This run uses the IHP SG13G2 PDK with a modified .lib file. The gates' delay, capacitance and power values were changed, so the results differ from those of the original IHP SG13G2. The other PDK files (.lef, .gds, wire RC) are unchanged.

## config.mk

```make
export PLATFORM = ihp-sg13g2
export DESIGN_NAME = debounce_pulse_gen
export DESIGN_NICKNAME = d
export VERILOG_FILES = /design/src/rtl/debounce_pulse_gen.sv
export SDC_FILE = /design/constraint.sdc
export NUM_CORES = 1
export LEC_CHECK = 0
export BUFFER_PORTS_ARGS = -buffer_cell sg13g2_buf_2
export CORE_MARGIN = 18
export CORE_UTILIZATION = 50
export DETAILED_ROUTE_END_ITERATION = 8
export LIB_FILES = /design/modified/sg13g2_stdcell_typ_1p20V_25C.lib
export PLACE_DENSITY = 0.75
export RECOVER_POWER = 50
export SLEW_MARGIN = 20
export SYNTH_ARGS = -nofsm -noshare
export SYNTH_HDL_FRONTEND = slang
export SYNTH_SLANG_ARGS = --single-unit
```

## constraint.sdc

```tcl
create_clock -name clk -period 1.6 [get_ports clk]
set_input_delay 0.08 -clock clk [delete_from_list [all_inputs] [get_ports clk]]
set_output_delay 0.08 -clock clk [all_outputs]
set_load 0.005 [all_outputs]
```

## src/rtl/debounce_pulse_gen.sv

```systemverilog
// debounce_pulse_gen: turns a raw, bouncy button level into a clean one-cycle
// strobe for a downstream counter enable, with optional auto-repeat while the
// button is held. Path: 2-flop synchronizer -> debounce/repeat FSM -> output
// register stage.
module debounce_pulse_gen #(
    parameter int DB_CYCLES    = 16,  // stable samples needed to accept a level change (>= 2)
    parameter int REPEAT_DELAY = 64,  // initial pulse to first repeat pulse (> DB_CYCLES)
    parameter int REPEAT_RATE  = 16   // spacing of subsequent repeat pulses (>= 2)
) (
    input  logic clk,
    input  logic reset,      // asynchronous, active-low
    input  logic btn_in,     // raw button level, asynchronous to clk
    input  logic repeat_en,  // synchronous auto-repeat enable
    output logic pulse,      // one-cycle strobe
    output logic btn_level,  // debounced button level
    output logic held        // high while held (HELD or REPEAT)
);

    // One counter width fits every terminal count; counters never wrap.
    localparam int MAX_AB = (DB_CYCLES > REPEAT_DELAY) ? DB_CYCLES : REPEAT_DELAY;
    localparam int MAX_P  = (MAX_AB > REPEAT_RATE) ? MAX_AB : REPEAT_RATE;
    localparam int CW     = $clog2(MAX_P) + 1;

    localparam logic [CW-1:0] DB_LAST    = CW'(DB_CYCLES - 1);
    localparam logic [CW-1:0] DELAY_LAST = CW'(REPEAT_DELAY - 1);
    localparam logic [CW-1:0] RATE_LAST  = CW'(REPEAT_RATE - 1);
    localparam logic [CW-1:0] ONE        = CW'(1);

    typedef enum logic [2:0] {
        IDLE,
        PRESS_DB,
        HELD,
        REPEAT,
        RELEASE_DB
    } state_t;

    logic [1:0]    sync_q;
    logic          s;

    state_t        state, state_d;
    logic [CW-1:0] db_cnt, db_cnt_d;
    logic [CW-1:0] rpt_tmr, rpt_tmr_d;
    logic          fire, fire_d;

    // Two-flop synchronizer; only its second stage is used downstream.
    // NOTE: sequential state uses non-blocking assignments so every flop samples
    // the pre-edge values of its inputs, whatever order the blocks run in.
    always_ff @(posedge clk or negedge reset) begin
        if (!reset) begin
            sync_q <= 2'b00;
        end else begin
            sync_q <= {sync_q[0], btn_in};
        end
    end

    assign s = sync_q[1];

    // FSM state, debounce counter, repeat timer and the pulse event flag.
    always_ff @(posedge clk or negedge reset) begin
        if (!reset) begin
            state   <= IDLE;
            db_cnt  <= '0;
            rpt_tmr <= '0;
            fire    <= 1'b0;
        end else begin
            state   <= state_d;
            db_cnt  <= db_cnt_d;
            rpt_tmr <= rpt_tmr_d;
            fire    <= fire_d;
        end
    end

    // Next-state logic. Release (s=0) is tested before any repeat firing so a
    // release on the same cycle as a due repeat suppresses that pulse.
    // NOTE: every output of this block gets a default first, so no path leaves
    // a variable unassigned and no latch is inferred.
    always_comb begin
        state_d   = state;
        db_cnt_d  = db_cnt;
        rpt_tmr_d = rpt_tmr;
        fire_d    = 1'b0;

        unique case (state)
            IDLE: begin
                if (s) begin
                    state_d  = PRESS_DB;
                    db_cnt_d = ONE;
                end
            end

            PRESS_DB: begin
                if (!s) begin
                    // Bounce rejected: no pulse.
                    state_d  = IDLE;
                    db_cnt_d = '0;
                end else if (db_cnt == DB_LAST) begin
                    state_d   = HELD;
                    db_cnt_d  = '0;
                    rpt_tmr_d = '0;
                    fire_d    = 1'b1;
                end else begin
                    db_cnt_d = db_cnt + ONE;
                end
            end

            HELD: begin
                if (!s) begin
                    state_d   = RELEASE_DB;
                    db_cnt_d  = ONE;
                    rpt_tmr_d = '0;
                end else if (!repeat_en) begin
                    rpt_tmr_d = '0;
                end else if (rpt_tmr == DELAY_LAST) begin
                    state_d   = REPEAT;
                    rpt_tmr_d = '0;
                    fire_d    = 1'b1;
                end else begin
                    rpt_tmr_d = rpt_tmr + ONE;
                end
            end

            REPEAT: begin
                if (!s) begin
                    state_d   = RELEASE_DB;
                    db_cnt_d  = ONE;
                    rpt_tmr_d = '0;
                end else if (!repeat_en) begin
                    state_d   = HELD;
                    rpt_tmr_d = '0;
                end else if (rpt_tmr == RATE_LAST) begin
                    rpt_tmr_d = '0;
                    fire_d    = 1'b1;
                end else begin
                    rpt_tmr_d = rpt_tmr + ONE;
                end
            end

            RELEASE_DB: begin
                if (s) begin
                    // Release glitch: back to HELD, repeat timing restarts.
                    state_d   = HELD;
                    db_cnt_d  = '0;
                    rpt_tmr_d = '0;
                end else if (db_cnt == DB_LAST) begin
                    // Releases never pulse.
                    state_d  = IDLE;
                    db_cnt_d = '0;
                end else begin
                    db_cnt_d = db_cnt + ONE;
                end
            end

            default: begin
                state_d   = IDLE;
                db_cnt_d  = '0;
                rpt_tmr_d = '0;
            end
        endcase
    end

    // Output register stage: glitch-free outputs, all aligned to the pulse.
    always_ff @(posedge clk or negedge reset) begin
        if (!reset) begin
            pulse     <= 1'b0;
            btn_level <= 1'b0;
            held      <= 1'b0;
        end else begin
            pulse     <= fire;
            btn_level <= (state == HELD) || (state == REPEAT) || (state == RELEASE_DB);
            held      <= (state == HELD) || (state == REPEAT);
        end
    end

endmodule

```

## ihp-sg13g2_excerpts/config.mk

```make
# Excerpt of ihp-sg13g2/config.mk
# The design's config.mk overrides what is set with ?=.
export DONT_USE_CELLS += \
sg13g2_lgcp_1 \
sg13g2_sighold \
sg13g2_slgcp_1 \
sg13g2_dfrbp_2
export IO_PLACER_V ?= Metal2
export IO_PLACER_H ?= Metal3
export CORE_MARGIN ?= 17.5
export PLACE_DENSITY ?= 0.65
export MIN_ROUTING_LAYER    ?= Metal2
export MAX_ROUTING_LAYER    ?= Metal5
```

## ihp-sg13g2_excerpts/tech.lef

```lef
# Excerpt of ihp-sg13g2/lef/sg13g2_tech.lef
LAYER Metal1
  TYPE ROUTING ;
  DIRECTION HORIZONTAL ;
  PITCH 0.42 ;
  WIDTH 0.16 ;
END Metal1
LAYER Metal2
  TYPE ROUTING ;
  DIRECTION VERTICAL ;
  PITCH 0.48 ;
  WIDTH 0.20 ;
END Metal2
LAYER Metal3
  TYPE ROUTING ;
  DIRECTION HORIZONTAL ;
  PITCH 0.42 ;
  WIDTH 0.20 ;
END Metal3
LAYER Metal4
  TYPE ROUTING ;
  DIRECTION VERTICAL ;
  PITCH 0.48 ;
  WIDTH 0.20 ;
END Metal4
LAYER Metal5
  TYPE ROUTING ;
  DIRECTION HORIZONTAL ;
  PITCH 0.42 ;
  WIDTH 0.20 ;
END Metal5
# Excerpt of ihp-sg13g2/lef/sg13g2_stdcell.lef
SITE CoreSite
  CLASS CORE ;
  SIZE 0.48 BY 3.78 ;
END CoreSite
```

## ihp-sg13g2_excerpts/setRC.tcl

```tcl
# Excerpt of ihp-sg13g2/setRC.tcl
# kohm/um and pF/um, for estimates until the routed wires are extracted.
set_layer_rc -layer Metal2 -resistance 2.53519E-03 -capacitance 1.69121E-04
set_layer_rc -layer Metal3 -resistance 1.54329E-03 -capacitance 1.82832E-04
set_layer_rc -layer Metal4 -resistance 6.31424E-04 -capacitance 1.66454E-04
set_layer_rc -layer Metal5 -resistance 6.84051E-04 -capacitance 8.57431E-05
set_wire_rc -signal -resistance 2.07259E-03 -capacitance 1.73072E-04
set_wire_rc -clock -resistance 2.48603E-03 -capacitance 1.44812E-04
```

## ihp-sg13g2_excerpts/modified/cells.lib

```liberty
/* modified .lib: these are not the original PDK's values */
/* An excerpt, not the whole library; the values are the modified ones that the flow read. Cells:
   for some kinds of gate, the type with the most instances after synthesis of the first run. It
   also covers part of the worst setup path after layout of the first run. Some of that path's arcs
   have their delay table, with only the index points near the path's slews and loads. Of an arc's
   conditions, only those that set its delay on the path are kept. Further tables are examples, with
   their first few index points only. Everything else is left out. */
/* /design/modified/sg13g2_stdcell_typ_1p20V_25C.lib (modified) */
library (sg13g2_stdcell_typ_1p20V_25C) {
  delay_model : table_lookup;
  capacitive_load_unit (1,pf);
  leakage_power_unit : "1pW";
  time_unit : "1ns";
  voltage_unit : "1V";
  nom_voltage : 1.2;
  power_lut_template (POWER_7x7ds1) {
    variable_1 : input_transition_time;
    variable_2 : total_output_net_capacitance;
  }
  lu_table_template (TIMING_DELAY_7x7ds1) {
    variable_1 : input_net_transition;
    variable_2 : total_output_net_capacitance;
  }
  power_lut_template (passive_POWER_7x1ds1) {
    variable_1 : input_transition_time;
  }
  cell (sg13g2_a21oi_1) {
    area : 9.072;
    cell_leakage_power : 120.201;
    pin (Y) {
      direction : "output";
      function : "!((A1*A2)+B1)";
      max_capacitance : 0.3;
      timing () {
        related_pin : "A1";
        timing_sense : negative_unate;
        timing_type : combinational;
        cell_rise (TIMING_DELAY_7x7ds1) {
          index_1 ("0.0186, 0.0966");
          index_2 ("0.001, 0.0234, 0.039");
          values ( \
            "0.0389355, 0.148323, 0.223051", \
            "0.0602977, 0.175264, 0.250344" \
          );
        }
      }
    }
    pin (A1) {
      direction : "input";
      capacitance : 0.00367698;
    }
    pin (A2) {
      direction : "input";
      capacitance : 0.00372038;
    }
    pin (B1) {
      direction : "input";
      capacitance : 0.00351151;
    }
  }
  cell (sg13g2_and4_1) {
    area : 14.5152;
    cell_leakage_power : 144.314;
    pin (X) {
      direction : "output";
      function : "(A*B*C*D)";
      max_capacitance : 0.3;
      timing () {
        related_pin : "A";
        timing_sense : positive_unate;
        timing_type : combinational;
        cell_rise (TIMING_DELAY_7x7ds1) {
          index_1 ("0.0186, 0.0966");
          index_2 ("0.001, 0.0234");
          values ( \
            "0.126299, 0.218282", \
            "0.159685, 0.252428" \
          );
        }
      }
    }
    pin (A) {
      direction : "input";
      capacitance : 0.00258305;
    }
    pin (B) {
      direction : "input";
      capacitance : 0.00272041;
    }
    pin (C) {
      direction : "input";
      capacitance : 0.0027154;
    }
    pin (D) {
      direction : "input";
      capacitance : 0.00272407;
    }
  }
  cell (sg13g2_buf_1) {
    area : 7.2576;
    cell_leakage_power : 130.174;
    pin (X) {
      direction : "output";
      function : "A";
      max_capacitance : 0.3;
      timing () {
        related_pin : "A";
        timing_sense : positive_unate;
        timing_type : combinational;
        cell_rise (TIMING_DELAY_7x7ds1) {
          index_1 ("0.0186, 0.0966");
          index_2 ("0.039, 0.0648");
          values ( \
            "0.171602, 0.249285", \
            "0.208305, 0.285865" \
          );
        }
      }
    }
    pin (A) {
      direction : "input";
      capacitance : 0.0026029;
    }
  }
  cell (sg13g2_dfrbpq_1) {
    area : 48.9888;
    cell_leakage_power : 867.877;
    pin (Q) {
      direction : "output";
      function : "IQ";
      max_capacitance : 0.3;
      timing () {
        related_pin : "CLK";
        timing_sense : non_unate;
        timing_type : rising_edge;
        cell_rise (TIMING_DELAY_7x7ds1) {
          index_1 ("0.0186, 0.0966");
          index_2 ("0.001, 0.0234, 0.039");
          values ( \
            "0.228216, 0.323472, 0.386713", \
            "0.283069, 0.379165, 0.442576" \
          );
        }
      }
    }
    pin (CLK) {
      direction : "input";
      capacitance : 0.0025758;
      internal_power () {
        rise_power (passive_POWER_7x1ds1) {
          index_1 ("0.0186, 0.0966, 0.174");
          values ( \
            "0.0115991, 0.0111935, 0.0112212" \
          );
        }
      }
    }
    pin (D) {
      direction : "input";
      capacitance : 0.00132025;
    }
    pin (RESET_B) {
      direction : "input";
      capacitance : 0.00473059;
    }
    ff (IQ,IQN) {
      clear : "RESET_B'";
      clocked_on : "CLK";
      next_state : "D";
    }
  }
  cell (sg13g2_inv_1) {
    area : 5.4432;
    cell_leakage_power : 97.655;
    pin (Y) {
      direction : "output";
      function : "!(A)";
      max_capacitance : 0.3;
      timing () {
        related_pin : "A";
        timing_sense : negative_unate;
        timing_type : combinational;
        cell_rise (TIMING_DELAY_7x7ds1) {
          index_1 ("0.0186, 0.0966");
          index_2 ("0.001, 0.0234, 0.039");
          values ( \
            "0.0238551, 0.0984804, 0.148639", \
            "0.0462067, 0.14776, 0.199917" \
          );
        }
      }
    }
    pin (A) {
      direction : "input";
      capacitance : 0.00355564;
    }
  }
  cell (sg13g2_mux2_1) {
    area : 18.144;
    cell_leakage_power : 386.752;
    pin (X) {
      direction : "output";
      function : "(!S*A0)+(S*A1)";
      max_capacitance : 0.3;
      timing () {
        related_pin : "A0";
        timing_sense : positive_unate;
        timing_type : combinational;
        cell_rise (TIMING_DELAY_7x7ds1) {
          index_1 ("0.0186, 0.0966, 0.174");
          index_2 ("0.001, 0.0234, 0.039");
          values ( \
            "0.106535, 0.201764, 0.261622", \
            "0.154424, 0.250102, 0.31009", \
            "0.187012, 0.283894, 0.344075" \
          );
        }
      }
    }
    pin (A0) {
      direction : "input";
      capacitance : 0.00272494;
    }
    pin (A1) {
      direction : "input";
      capacitance : 0.00282692;
    }
    pin (S) {
      direction : "input";
      capacitance : 0.0049493;
    }
  }
  cell (sg13g2_nand2_1) {
    area : 7.2576;
    cell_leakage_power : 95.0574;
    pin (Y) {
      direction : "output";
      function : "!(A*B)";
      max_capacitance : 0.3;
      internal_power () {
        related_pin : "B";
        rise_power (POWER_7x7ds1) {
          index_1 ("0.0186, 0.0966");
          index_2 ("0.001, 0.0234");
          values ( \
            "0.00264705, 0.00284726", \
            "0.00244003, 0.00266253" \
          );
        }
      }
    }
    pin (A) {
      direction : "input";
      capacitance : 0.00349198;
    }
    pin (B) {
      direction : "input";
      capacitance : 0.00360353;
    }
  }
  cell (sg13g2_nand4_1) {
    area : 10.8864;
    pin (Y) {
      direction : "output";
      function : "!(A*B*C*D)";
      max_capacitance : 0.3;
      timing () {
        related_pin : "D";
        timing_sense : negative_unate;
        timing_type : combinational;
        cell_fall (TIMING_DELAY_7x7ds1) {
          index_1 ("0.174, 0.3294");
          index_2 ("0.001, 0.0234, 0.039");
          values ( \
            "0.137885, 0.341645, 0.476204", \
            "0.166214, 0.385876, 0.523818" \
          );
        }
      }
    }
    pin (A) {
      direction : "input";
      capacitance : 0.00347395;
    }
    pin (B) {
      direction : "input";
      capacitance : 0.00364251;
    }
    pin (C) {
      direction : "input";
      capacitance : 0.00366517;
    }
    pin (D) {
      direction : "input";
      capacitance : 0.0036292;
    }
  }
  cell (sg13g2_nor2_1) {
    area : 7.2576;
    cell_leakage_power : 101.996;
    pin (Y) {
      direction : "output";
      function : "!(A+B)";
      max_capacitance : 0.3;
      timing () {
        related_pin : "A";
        timing_sense : negative_unate;
        timing_type : combinational;
        cell_rise (TIMING_DELAY_7x7ds1) {
          index_1 ("0.0966, 0.174");
          index_2 ("0.001, 0.0234");
          values ( \
            "0.0656106, 0.20404", \
            "0.078468, 0.231196" \
          );
        }
      }
    }
    pin (A) {
      direction : "input";
      capacitance : 0.00374004;
    }
    pin (B) {
      direction : "input";
      capacitance : 0.00359044;
    }
  }
  cell (sg13g2_o21ai_1) {
    area : 9.072;
    cell_leakage_power : 236.817;
    pin (Y) {
      direction : "output";
      function : "!((A1+A2)*B1)";
      max_capacitance : 0.3;
      timing () {
        related_pin : "B1";
        timing_sense : negative_unate;
        timing_type : combinational;
        when : "(!A1 * A2)";
        cell_rise (TIMING_DELAY_7x7ds1) {
          index_1 ("0.0186, 0.0966, 0.174, 0.3294");
          index_2 ("0.001, 0.0234");
          values ( \
            "0.032502, 0.12879", \
            "0.0619901, 0.182597", \
            "0.0775153, 0.227478", \
            "0.0995188, 0.299554" \
          );
        }
      }
      internal_power () {
        related_pin : "B1";
        rise_power (POWER_7x7ds1) {
          index_1 ("0.0186, 0.0966, 0.174");
          index_2 ("0.001, 0.0234");
          values ( \
            "0.00191602, 0.00249704", \
            "0.0017425, 0.00223001", \
            "0.00191025, 0.00206635" \
          );
        }
      }
    }
    pin (A1) {
      direction : "input";
      capacitance : 0.00367499;
    }
    pin (A2) {
      direction : "input";
      capacitance : 0.00364125;
    }
    pin (B1) {
      direction : "input";
      capacitance : 0.0034985;
    }
  }
  cell (sg13g2_or3_1) {
    area : 12.7008;
    cell_leakage_power : 190.2;
    pin (X) {
      direction : "output";
      function : "(A+B+C)";
      max_capacitance : 0.3;
      timing () {
        related_pin : "A";
        timing_sense : positive_unate;
        timing_type : combinational;
        cell_rise (TIMING_DELAY_7x7ds1) {
          index_1 ("0.0186, 0.0966, 0.174");
          index_2 ("0.001, 0.0234, 0.039");
          values ( \
            "0.0574552, 0.117655, 0.156557", \
            "0.0938434, 0.154395, 0.193261", \
            "0.118583, 0.180106, 0.218938" \
          );
        }
      }
    }
    pin (A) {
      direction : "input";
      capacitance : 0.00233481;
    }
    pin (B) {
      direction : "input";
      capacitance : 0.00227487;
    }
    pin (C) {
      direction : "input";
      capacitance : 0.00216277;
    }
  }
  cell (sg13g2_xnor2_1) {
    area : 14.5152;
    cell_leakage_power : 331.104;
    pin (Y) {
      direction : "output";
      function : "!(A^B)";
      max_capacitance : 0.3;
      timing () {
        related_pin : "A";
        timing_sense : non_unate;
        timing_type : combinational;
        cell_rise (TIMING_DELAY_7x7ds1) {
          index_1 ("0.0186, 0.0966");
          index_2 ("0.001, 0.0234, 0.039");
          values ( \
            "0.0821381, 0.281487, 0.417284", \
            "0.123726, 0.33006, 0.466407" \
          );
        }
      }
    }
    pin (A) {
      direction : "input";
      capacitance : 0.00725211;
    }
    pin (B) {
      direction : "input";
      capacitance : 0.00656392;
    }
  }
}
```

(results with the modified .lib)
# After elaboration in Yosys (flattened, before gate mapping)
# Cells that the tools add are included.
word_totals:
  out_inout_bits: 3
  register_bits: 23
  word_cells: 71
op_classes:
  bitwise_logic: 1
  n_reduce_logical: 7
  n_addsub: 2
  muxes: 36
  eq_ne: 17
op_table:
  columns: ["op", "count"]
  rows:
  - ["7-bit two-way mux", 14]
  - ["7-bit case mux with 5 select lines", 1]
  - ["3-bit two-way mux", 10]
  - ["7-bit case mux with 4 select lines", 1]
  - ["3-bit != test (second input constant)", 5]
  - ["3-bit case mux with 5 select lines", 1]
  - ["7-bit by 1-bit adder with 7-bit output (second input constant)", 2]
  - ["7-bit by 4-bit equality test with 1-bit output (second input constant)", 2]
  - ["2-bit != test (second input constant)", 5]
  - ["1-bit two-way mux", 8]
  - ["7-bit by 6-bit equality test with 1-bit output (second input constant)", 1]
  - ["3-bit by 2-bit equality test with 1-bit output (second input constant)", 2]
  - ["6-bit AND reduction", 1]
  - ["4-bit AND reduction", 1]
  - ["3-bit by 1-bit equality test with 1-bit output (second input constant)", 1]
  - ["3-bit equality test (second input constant)", 1]
  - ["3-bit logical NOT", 1]
  - ["1-bit case mux with 3 select lines", 1]
  - ["1-bit logical OR", 2]
  - ["2-bit AND reduction", 1]
  - ["2-bit OR reduction", 1]
  - ["1-bit inverter", 1]

# Depth between registers and ports, before layout
# Gate-level depths: netlist of the first run.
logic_depth:
  word_depth: 5
  ltp_mapped: 6

# Worst setup path before layout of the first run
# OpenSTA, ideal clock, no wires.
synth_path:
  path_kind: "register -> register"
  startpoint: "register db_cnt[1]"
  endpoint: "register rpt_tmr[2]"
  period_less_slack_ns: 1.271
  setup_slack_ns: 0.329
  t_arrival_ns: 1.089
  path_stages_with_launch: 6
  required_ns: 1.418
  path_cell_list: "dfrbpq_1 and4_1 buf_8 nand4_1 a22oi_1 o21ai_1"
synth_via:
  elab_chain_len: 3
synth_lines:
  columns: ["item", "line_no", "source"]
  rows:
  - ["from (decl)", "41", "logic [CW-1:0] db_cnt, db_cnt_d;"]
  - ["from (signal assigned)", "67", "db_cnt <= db_cnt_d;"]
  - ["7-bit by 4-bit equality test with 1-bit output", "96", "end else if (db_cnt == DB_LAST) begin"]
  - ["2-bit != test (no line)", null, null]
  - ["4-bit AND reduction (no line)", null, null]
  - ["to (signal assigned)", "68", "rpt_tmr <= rpt_tmr_d;"]
  - ["to (decl)", "42", "logic [CW-1:0] rpt_tmr, rpt_tmr_d;"]
# No other way between the ends.
# A chain may end at the register's enable or synchronous reset.

# Worst setup path in the final report of the first run
layout_path:
  startpoint: "register state[1]"
  endpoint: "register rpt_tmr[2]"
layout_via:
  elab_chain_len: 3
  word_cells_on_any_way: 11
  classes_between: "eq/ne: 7; mux: 1; bitwise: 1; reduce/logical: 2"
layout_lines:
  columns: ["item", "line_no", "source"]
  rows:
  - ["from (decl)", "40", "state_t state, state_d;"]
  - ["from (signal assigned)", "66", "state <= state_d;"]
  - ["3-bit by 1-bit equality test with 1-bit output (tied with other cells)", "83", "unique case (state)"]
  - ["2-bit != test (no line) / 1-bit inverter (equally long branches)", null, null]
  - ["4-bit AND reduction (no line)", null, null]
# Several ways; a longest one is shown, not always the timed one.

# Cells and area after synthesis of the first run, for the excerpt's cell types
synth_cell_usage:
  columns: ["lib_cell", "count", "total_area_um2"]
  rows:
  - ["dfrbpq_1", 23, 1126.7]
  - ["nand2_1", 19, 137.9]
  - ["inv_1", 15, 81.6]
  - ["nand4_1", 10, 108.9]
  - ["o21ai_1", 10, 90.7]
  - ["a21oi_1", 8, 72.6]
  - ["nor2_1", 8, 58.1]
  - ["xnor2_1", 3, 43.5]
  - ["buf_1", 3, 21.8]
  - ["and4_1", 2, 29.0]
  - ["mux2_1", 1, 18.1]
  - ["or3_1", 1, 12.7]
  - ["other types (14)", 44, 482.4]
  - ["all cells", 147, 2284.1]

# Slew, load and delay along the final worst setup path of the first run
# Extracted parasitics: loads include the wires, and delays are computed at the effective capacitance, not at the whole load.
layout_path_start:
  path_kind: "register -> register"
  launch_clk_at_ns: 0.2218
layout_arcs:
  columns: ["lib_cell", "pins", "edges", "input_wire_delay_ns", "in_slew_ns", "fanout", "load_cap_pF", "cell_delay_ns"]
  rows:
  - ["dfrbpq_1", "CLK to Q", "rise to rise", 0.0000, 0.0795, 6, 0.0309, 0.3974]
  - ["nand2b_1", "B to Y", "rise to fall", 0.0002, 0.1912, 4, 0.0233, 0.2219]
  - ["nor2_1", "A to Y", "fall to rise", 0.0003, 0.1723, 2, 0.0069, 0.1185]
  - ["buf_1", "A to X", "rise to rise", 0.0000, 0.0877, 8, 0.0396, 0.2056]
  - ["nand4_1", "D to Y", "rise to fall", 0.0004, 0.1796, 1, 0.0053, 0.1778]
  - ["o21ai_1", "B1 to Y", "fall to rise", 0.0000, 0.1251, 1, 0.0032, 0.0806]
layout_path_end:
  t_arrival_ns: 1.4245
  required_ns: 1.6218
  setup_slack_ns: 0.1972

(results with the modified .lib)
==> results.md, run 1 <==
- Status: finished clean
- Fin nets: 172
- # rows: 17
- Power per cell area: 562 nW/um^2
- Io pins: 7
- Max Clock Skew: 0.0148 ns
- Final Hold Fails: 0
- Resized cells post-CTS: 0
- Via count: 1078
- Number of global-route vias before repair: 1043
- Cell count after placement: 160
- Syn. warnings: 1
- Clock root cell: buf_2
- Critical path's slowest cell: dfrbpq_1
- CTS tree: built
- Maximum vdd drop: 3.55 mV
- Hold Path Class: input pin to flip-flop
- Synth Register Bits: 23
- Routed WL: 3.43 mm
- Worst Tran Pin Value: 0.328 ns
- DRC: 0
- Fraction of layout cells with a size suffix above 1: 0.0719
- Unrepaired setup endpoints after global routing: false
- Synthesized area per cell: 15.5 sq um
- DR WL Metal3: 1.46 mm
- I/O Buffers: 6
- Final Non-Filler Cells: 167
- Critical Path Sink Type: flip-flop
- CTS H-tree lvls: 2
- Max-Cap Viols: 0
- Slew headroom: 0.869
- Final min period: 1.40 ns
- Post-route ant nets: 0
- Core Box Area: 4320 sq um
- Worst EP required: 1.62 ns
- CP Data Arrival Time: 1.42 ns
- Post-Synthesis Cells: 147
- Via/cell ratio: 6.46
- DR pass1 iterations: 4
- Final slew viol count: 0
- Global Route Usage Sum: 0.0499
- CTS Sinks: 23
- Multi-input logic area: 969 sq um
- Worst path buffer plus inverter count: 1
- Worst-path fanout max: 8
- Filler cell count: 239
- Post-route Metal2 wirelength: 1.79 mm
- Mapped cell area: 2280 sq um
- Grt ovf: 0
- Critical path launch point type: flip-flop
- Die Span Y: 104 um
- Initial Utilization: 0.529
- Maximum clock path buffer count: 2
- First-pass GRT wire length: 6.01 mm
- Cell variety after synth: 26
- Commonest non-fill, non-tap cell in the layout: dfrbpq_1
- Top Metal Used: Metal5
- Critical path type: flip-flop to flip-flop
- Most frequent cells in the layout: 23 x dfrbpq_1, 19 x nand2_1, 17 x buf_1
- Finish-stage setup viols: 0
- P_leak: 209 nW
- Post-DP HPWL: 2.62 mm
- Taps Inserted: 0
- Syn nets: 151
- Initial antenna violation count: 0
- CTS buffer count: 5
- CP max stage delay: 0.40 ns
- Largest net degree at the start of global routing: 9
- DRT iter0 DRCs: 171
- Die area: 10700 sq um
- F_max: 713 MHz
- Final period util: 0.877
- Sequential share of the synthesized area: 0.493
- Metal4 WL post-DR: 178 um
- Gpl congestion: 0.455
- Worst skew pair latency: 0.22 ns
- Die X-Extent: 104 um
- Max-fanout violation count: 0
- Clk slew on worst S/H paths: 0.08 ns
- Syn-to-layout area delta: 5.40%
- Detailed-route wire length per cell: 20.5 um
- Reg area: 1130 sq um
- Top delay family on crit path: simple AND/OR/NAND/NOR gates
- Antenna Cells: 0
- Total negative slack: 0 ns
- Post-CTS setup buffers: 0
- Post-CTS Hold Buffers: 1
- Cells along the critical path: nand2b_1 -> nor2_1 -> buf_1 -> nand4_1 -> o21ai_1
cells in the mapped netlist:
master / n / share of area
a221oi_1: 2 / 0.013
buf_8: 2 / 0.021
a21o_1: 1 / 0.0056
a22oi_1: 7 / 0.033
a21oi_1: 8 / 0.032
nand4_1: 10 / 0.048
dfrbpq_1: 23 / 0.49
mux2_1: 1 / 0.0079
nor2b_1: 6 / 0.024
buf_2: 1 / 0.0040
nand3b_1: 2 / 0.011
buf_4: 2 / 0.013
nand2b_1: 4 / 0.016
o21ai_1: 10 / 0.040
nand2_1: 19 / 0.060
buf_1: 3 / 0.0095
xnor2_1: 3 / 0.019
and4_1: 2 / 0.013
nand2_2: 1 / 0.0048
nor3_2: 1 / 0.0071
nand3_1: 12 / 0.048
and2_1: 2 / 0.0079
or3_1: 1 / 0.0056
nor3_1: 1 / 0.0040
nor2_1: 8 / 0.025
inv_1: 15 / 0.036
stage by stage:
stage / util / hold WS [ns] / total power [mW] / area (sq um) / setup WS [ns]
3_5_place_dp: 0.542 / 0.194 / 1.19 / 2340 / 0.264
3_3_place_gp: 0.542 / 0.193 / 1.18 / 2340 / 0.295
5_1_grt: 0.558 / 0.152 / 1.42 / 2410 / 0.105
6_report: 0.558 / 0.160 / 1.35 / 2410 / 0.197
2_1_floorplan: - / 0.127 / 1.16 / 2280 / 0.329
4_1_cts: 0.558 / 0.152 / 1.36 / 2410 / 0.216
kinds of logic (layout without fill, tap and decap cells):
group                     Yosys count  after routing  synth area share
xor gates and xnor gates            3              3            0.0191
muxes                               1              1           0.00794
DFF                                23             23             0.493
AOI/OAI and AO/OA                  28             28             0.123
and+or+nand+nor                    69             69             0.274
buffers and inverters              23             43            0.0826
registers in the layout, summed over array words and instances (netlist names):
signal,cells
state,3
rpt_tmr,7
db_cnt,7
fire,1
sync_q,2
held,1
pulse,1
btn_level,1
cell type report:
class	count	area share
inverters	15	0.0339
clock buffers	6	0.0219
repair buffers	22	0.0739
multi-input cells	101	0.402
flip-flops and latches	23	0.468
power by group:
| group | internal [mW] | total [mW] | switching, mW |
|---|---|---|---|
| sequential | 0.891 | 0.930 | 0.0393 |
| clock | 0.0603 | 0.175 | 0.115 |
| combinational | 0.109 | 0.248 | 0.139 |
| total | 1.06 | 1.35 | 0.293 |
per-layer routing:
layer	vias up	track usage
Metal3	48	0.0723
Metal2	466	0.134
Metal4	2	0.00183
Metal5	-	0
Metal1	562	-
path summary, 6_finish.rpt:
| check | from | depth (start not counted) | endpoint | slack [ns] |
|---|---|---|---|---|
| max in group asynchronous | reset | 3 | held | 0.90 |
| setup / recovery | state[1] | 5 | rpt_tmr[2] | 0.20 |
| hold reg to reg | sync_q[0] | 0 | sync_q[1] | 0.30 |
| hold / removal | repeat_en | 4 | fire | 0.16 |
| setup reg to reg | state[1] | 5 | rpt_tmr[2] | 0.20 |
| min in group asynchronous | reset | 1 | rpt_tmr[0] | 0.27 |
worst min-delay path, cell delays in order:
cell and delay [ns]:
buf_2 0.07, nor2b_1 0.08, nand4_1 0.06, a21oi_1 0.05
(Power assumes the default switching activity.)
==> inputs of run 2 (changes only) <==
Clock period 1.6 ns to 1.8 ns, I/O delays scaled along.
(results with the modified .lib)
==> results.md, run 2 (synthesized netlist as in run 1, its figures left out) <==
- F_max: 638 MHz (-10%)
- Worst Tran Pin Value: 0.330 ns (+0.00190 ns)
- Status: finished clean
- Clock root cell: buf_2
- Via/cell ratio: 6.31 (-2.3%)
- Critical path's slowest cell: dfrbpq_1
- Die Span Y: 104 um (unchanged)
- Worst setup startpoint: state[1]
- # rows: 17 (unchanged)
- Critical path type: flip-flop to flip-flop
- Total negative slack: 0 ns (unchanged)
- Final min period: 1.57 ns (+0.164 ns)
- Worst slack, placed: 0.283 ns (+0.0193 ns)
- Multi-input logic area: 969 sq um (unchanged)
- Clk slew on worst S/H paths: 0.06 ns (-0.02 ns)
- Final hold slack: 0.165 ns (+0.00413 ns)
- Reg2reg start: state[1]
- Fin nets: 167 (-2.9%)
- Max-fanout violation count: 0 (unchanged)
- Most frequent cells in the layout: 23 x dfrbpq_1, 19 x nand2_1, 15 x inv_1
- Number of global-route vias before repair: 1043 (unchanged)
- Filler cell count: 244 (+2.1%)
- Max-Cap Viols: 0 (unchanged)
- Initial Utilization: 0.529 (unchanged)
- Critical Path Sink Type: flip-flop
- CTS H-tree lvls: 2 (unchanged)
- Commonest non-fill, non-tap cell in the layout: dfrbpq_1
- CP max stage delay: 0.39 ns (about the same)
- DR pass1 iterations: 5 (+1)
- Syn-to-layout area delta: 3.81%
- Metal4 WL post-DR: 67 um (-62%)
- Routed WL: 3.22 mm (-6.1%)
- DRT iter0 DRCs: 73 (-57%)
- Reg-to-reg slack, setup: 0.23 ns (+0.04 ns)
- Final Non-Filler Cells: 162 (-3.0%)
- I/O Buffers: 6 (unchanged)
- Via count: 1022 (-5.2%)
- First-pass GRT wire length: 5.71 mm (-5.0%)
- Die area: 10700 sq um (unchanged)
- Final WS setup: 0.233 ns (+0.0361 ns)
- CTS Sinks: 23 (unchanged)
- CP Data Arrival Time: 1.58 ns (+0.16 ns)
- Reg2Reg Depth: 5 (unchanged)
- Core Box Area: 4320 sq um (unchanged)
- Final slew viol count: 0 (unchanged)
- Worst-path fanout max: 8 (unchanged)
- Grt ovf: 0 (unchanged)
- Detailed-route wire length per cell: 19.9 um (-3.2%)
- Largest regs: db_cnt x7, rpt_tmr x7, state x3
- Final period util: 0.870 (-0.00634)
- Worst skew pair latency: 0.21 ns (about the same)
- Gpl congestion: 0.454 (about the same)
- Io pins: 7 (unchanged)
- Unrepaired setup endpoints after global routing: false
- Post-route ant nets: 0 (unchanged)
- DRC: 0 (unchanged)
- Crit path to: rpt_tmr[6]
- Critical path launch point type: flip-flop
- Cells along the critical path: nand2b_1 -> nor2_1 -> buf_1 -> nand4_1 -> o21ai_1
- CTS buffer count: 5 (unchanged)
- Worst EP required: 1.82 ns (+0.20 ns)
- Resized cells post-CTS: 0 (unchanged)
- Die X-Extent: 104 um (unchanged)
- Final Hold Fails: 0 (unchanged)
- Maximum clock path buffer count: 2 (unchanged)
- Hold Path Class: input pin to flip-flop
- Total power: 1.19 mW (-12%)
- Reg area: 1130 sq um (unchanged)
- Fraction of layout cells with a size suffix above 1: 0.0741 (+0.00222)
- Cell count after placement: 155 (-3.1%)
- Power per cell area: 501 nW/um^2 (-11%)
- Slew headroom: 0.868 (about the same)
- Antenna Cells: 0 (unchanged)
- FF-to-FF End: rpt_tmr[6]
- Max Clock Skew: 0.00909 ns (-0.00568 ns)
- Largest net degree at the start of global routing: 9 (unchanged)
- DR WL Metal3: 1.37 mm (-6.1%)
- Taps Inserted: 0 (unchanged)
- P_leak: 209 nW (+0.31%)
- CTS tree: built
- Post-DP HPWL: 2.46 mm (-6.3%)
- Global Route Usage Sum: 0.0475 (-0.00234)
- Initial antenna violation count: 0 (unchanged)
- Maximum vdd drop: 2.90 mV (-18%)
- Post-route Metal2 wirelength: 1.78 mm (-0.28%)
- Finish-stage setup viols: 0 (unchanged)
==> run 2: cell type report <==
class                           count  area share
Multi-Input combinational cell    101       0.409
Inverter                           15      0.0344
Clock buffer                        6      0.0222
Timing Repair Buffer               17      0.0597
Sequential cell                    23       0.475
==> run 2: worst min path at each step <==
stage               startpoint         end  slack [ns]  depth (start not counted)
global route         repeat_en        fire        0.14                          4
CTS                      reset  rpt_tmr[3]        0.16                          1
detailed placement      btn_in   sync_q[0]        0.20                          1
finish               repeat_en    state[0]        0.16                          4
floorplan               btn_in   sync_q[0]        0.14                          0
global placement        btn_in   sync_q[0]        0.20                          1
==> run 2: metrics by stage <==
stage / instance area [sq um] / utilization
finish: 2370 / 0.549
global route: 2370 / 0.549
CTS: 2370 / 0.550
detailed placement: 2300 / 0.534
global placement: 2300 / 0.534
floorplan: 2280 / -
==> run 2: routing by layer <==
metal | part of all wire | GRT usage
Metal3 | 0.43 | 0.0696
Metal2 | 0.55 | 0.128
Metal5 | 0 | 0
Metal4 | 0.021 | 0.000914
==> run 2: worst max-delay path, delay by kind of cell, from the launching register on <==
family | cells | cell delay [ns]
and+or+nand+nor | 3 | 0.68
DFF | 1 | 0.39
buffers and inverters | 1 | 0.22
AOI/OAI and AO/OA | 1 | 0.09
==> run 2: power by group <==
part	internal (mW)	switching, mW
combinational	0.0928	0.110
sequential	0.793	0.0432
clock	0.0535	0.0956
total	0.939	0.248
==> run 2: repair_timing <==
| action | CTS | global route |
|---|---|---|
| hold endpoints to repair | 1 | 0 |
| setup buffers | 0 | 0 |
| hold buffers | 1 | 0 |
==> inputs of run 3 (changes only) <==
==> constraint.sdc (replaced) <==
create_clock -name clk -period 1.8 [get_ports clk]
set_input_delay 0.36 -clock clk [delete_from_list [all_inputs] [get_ports clk]]
set_output_delay 0.36 -clock clk [all_outputs]
set_load 0.005 [all_outputs]
(results with the modified .lib)
==> results.md, run 3 (synthesized netlist as in run 1, its figures left out) <==
- Global Route Usage Sum: 0.0481 (+0.000586)
- Critical path launch point type: flip-flop
- Final slew viol count: 0 (unchanged)
- Post-DP HPWL: 2.51 mm (+1.9%)
- Final Hold Fails: 0 (unchanged)
- # rows: 17 (unchanged)
- Post-route ant nets: 0 (unchanged)
- Hold Path Class: input pin to flip-flop
- Die Span Y: 104 um (unchanged)
- Via count: 1046 (+2.3%)
- Number of global-route vias before repair: 1041 (-0.19%)
- Fraction of layout cells with a size suffix above 1: 0.0870 (+0.0129)
- Syn-to-layout area delta: 3.26%
- Final min period: 1.56 ns (-0.00397 ns)
- Reg-to-reg slack, setup: 0.24 ns (about the same)
- Gpl congestion: 0.456 (+0.40%)
- Maximum vdd drop: 1.79 mV (-38%)
- Routed WL: 3.31 mm (+2.7%)
- Commonest non-fill, non-tap cell in the layout: dfrbpq_1
- CTS tree: built
- CTS H-tree lvls: 2 (unchanged)
- Worst slack, placed: 0.296 ns (+0.0131 ns)
- Worst skew pair latency: 0.22 ns (about the same)
- Worst Tran Pin Value: 0.347 ns (+0.0172 ns)
- Maximum clock path buffer count: 2 (unchanged)
- DR WL Metal3: 1.49 mm (+8.5%)
- Clock root cell: buf_2
- DRT iter0 DRCs: 69 (-5.5%)
- Core Box Area: 4320 sq um (unchanged)
- Largest regs: db_cnt x7, rpt_tmr x7, state x3
- First-pass GRT wire length: 5.85 mm (+2.4%)
- Most frequent cells in the layout: 23 x dfrbpq_1, 19 x nand2_1, 15 x inv_1
- Final hold slack: 0.240 ns (+0.0757 ns)
- Die X-Extent: 104 um (unchanged)
- Resized cells post-CTS: 0 (unchanged)
- Via/cell ratio: 6.50 (+3.0%)
- Metal4 WL post-DR: 51 um (-24%)
- DRC: 0 (unchanged)
- Post-CTS setup buffers: 0 (unchanged)
- Taps Inserted: 0 (unchanged)
- Clk slew on worst S/H paths: 0.07 ns (about the same)
- Status: finished clean
- Initial Utilization: 0.529 (unchanged)
- Grt ovf: 0 (unchanged)
- DR pass1 iterations: 4 (-1)
- Critical path type: flip-flop to flip-flop
- Die area: 10700 sq um (unchanged)
- P_leak: 211 nW (+0.81%)
- Max Clock Skew: 0.00871 ns (-0.000381 ns)
- Finished Core Util: 0.546 (-0.00294)
- Unrepaired setup endpoints after global routing: false
- CTS Sinks: 23 (unchanged)
- Total negative slack: 0 ns (unchanged)
- F_max: 640 MHz (+0.25%)
- Worst-path fanout max: 8 (unchanged)
- Detailed-route wire length per cell: 20.5 um (+3.4%)
- Initial antenna violation count: 0 (unchanged)
- Critical Path Sink Type: flip-flop
- Post-route Metal2 wirelength: 1.77 mm (-0.73%)
- Final period util: 0.868 (-0.00221)
- CTS buffer count: 5 (unchanged)
- Power per cell area: 505 nW/um^2 (+0.85%)
- Largest net degree at the start of global routing: 9 (unchanged)
- Finish-stage setup viols: 0 (unchanged)
- CP Data Arrival Time: 1.60 ns (+0.02 ns)
- Max-fanout violation count: 0 (unchanged)
- Final WS setup: 0.237 ns (+0.00397 ns)
- Post-CTS Hold Buffers: 0 (-1)
- Antenna Cells: 0 (unchanged)
- Fin nets: 166 (-0.60%)
- I/O Buffers: 6 (unchanged)
- Io pins: 7 (unchanged)
- Slew headroom: 0.862 (-0.00687)
- Max-Cap Viols: 0 (unchanged)
- Worst EP required: 1.84 ns (+0.02 ns)
run 3: cell types whose count changed in the layout (fill, tap and decap cells not counted):
cell	before	now
dlygate4sd3_1	1	0
buf_2	10	12
buf_1	12	10
run 3: path summary, 6_finish.rpt:
check,depth (start not counted),end,start
max,5,db_cnt[5],state[2]
min,1,sync_q[0],btn_in
max reg2reg,5,db_cnt[5],state[2]
min reg2reg,0,sync_q[1],sync_q[0]
max in group asynchronous,2,held,reset
min in group asynchronous,1,rpt_tmr[0],reset
run 3: final cells by class:
| class | count | area, sq um |
|---|---|---|
| clock buffers | 6 | 52.6 |
| fillers | 242 | 1960 |
| inverters | 15 | 81.6 |
| multi-input cells | 101 | 969 |
| flip-flops and latches | 23 | 1130 |
| repair buffers | 16 | 129 |
run 3: metrics by stage:
step	instance area, sq um	cells	total power, mW
3_5_place_dp	2310	155	1.05
5_1_grt	2360	161	1.25
6_report	2360	161	1.19
2_1_floorplan	2280	147	1.03
4_1_cts	2360	161	1.19
3_3_place_gp	2310	155	1.04
run 3: power breakdown:
part	internal [mW]	switching [mW]
sequential	0.793	0.0466
clock	0.0535	0.0979
combinational	0.0941	0.107
run 3: worst max-delay path: stages, from the launching register on:
cell	delay, ns
dfrbpq_1	0.41
nand2b_1	0.11
o21ai_1	0.31
buf_1	0.27
nand4_1	0.18
a22oi_1	0.10
run 3: layer usage:
metal   track usage  share of wire
Metal4            0          0.015
Metal2        0.127           0.54
Metal3       0.0730           0.45
Metal5            0              0
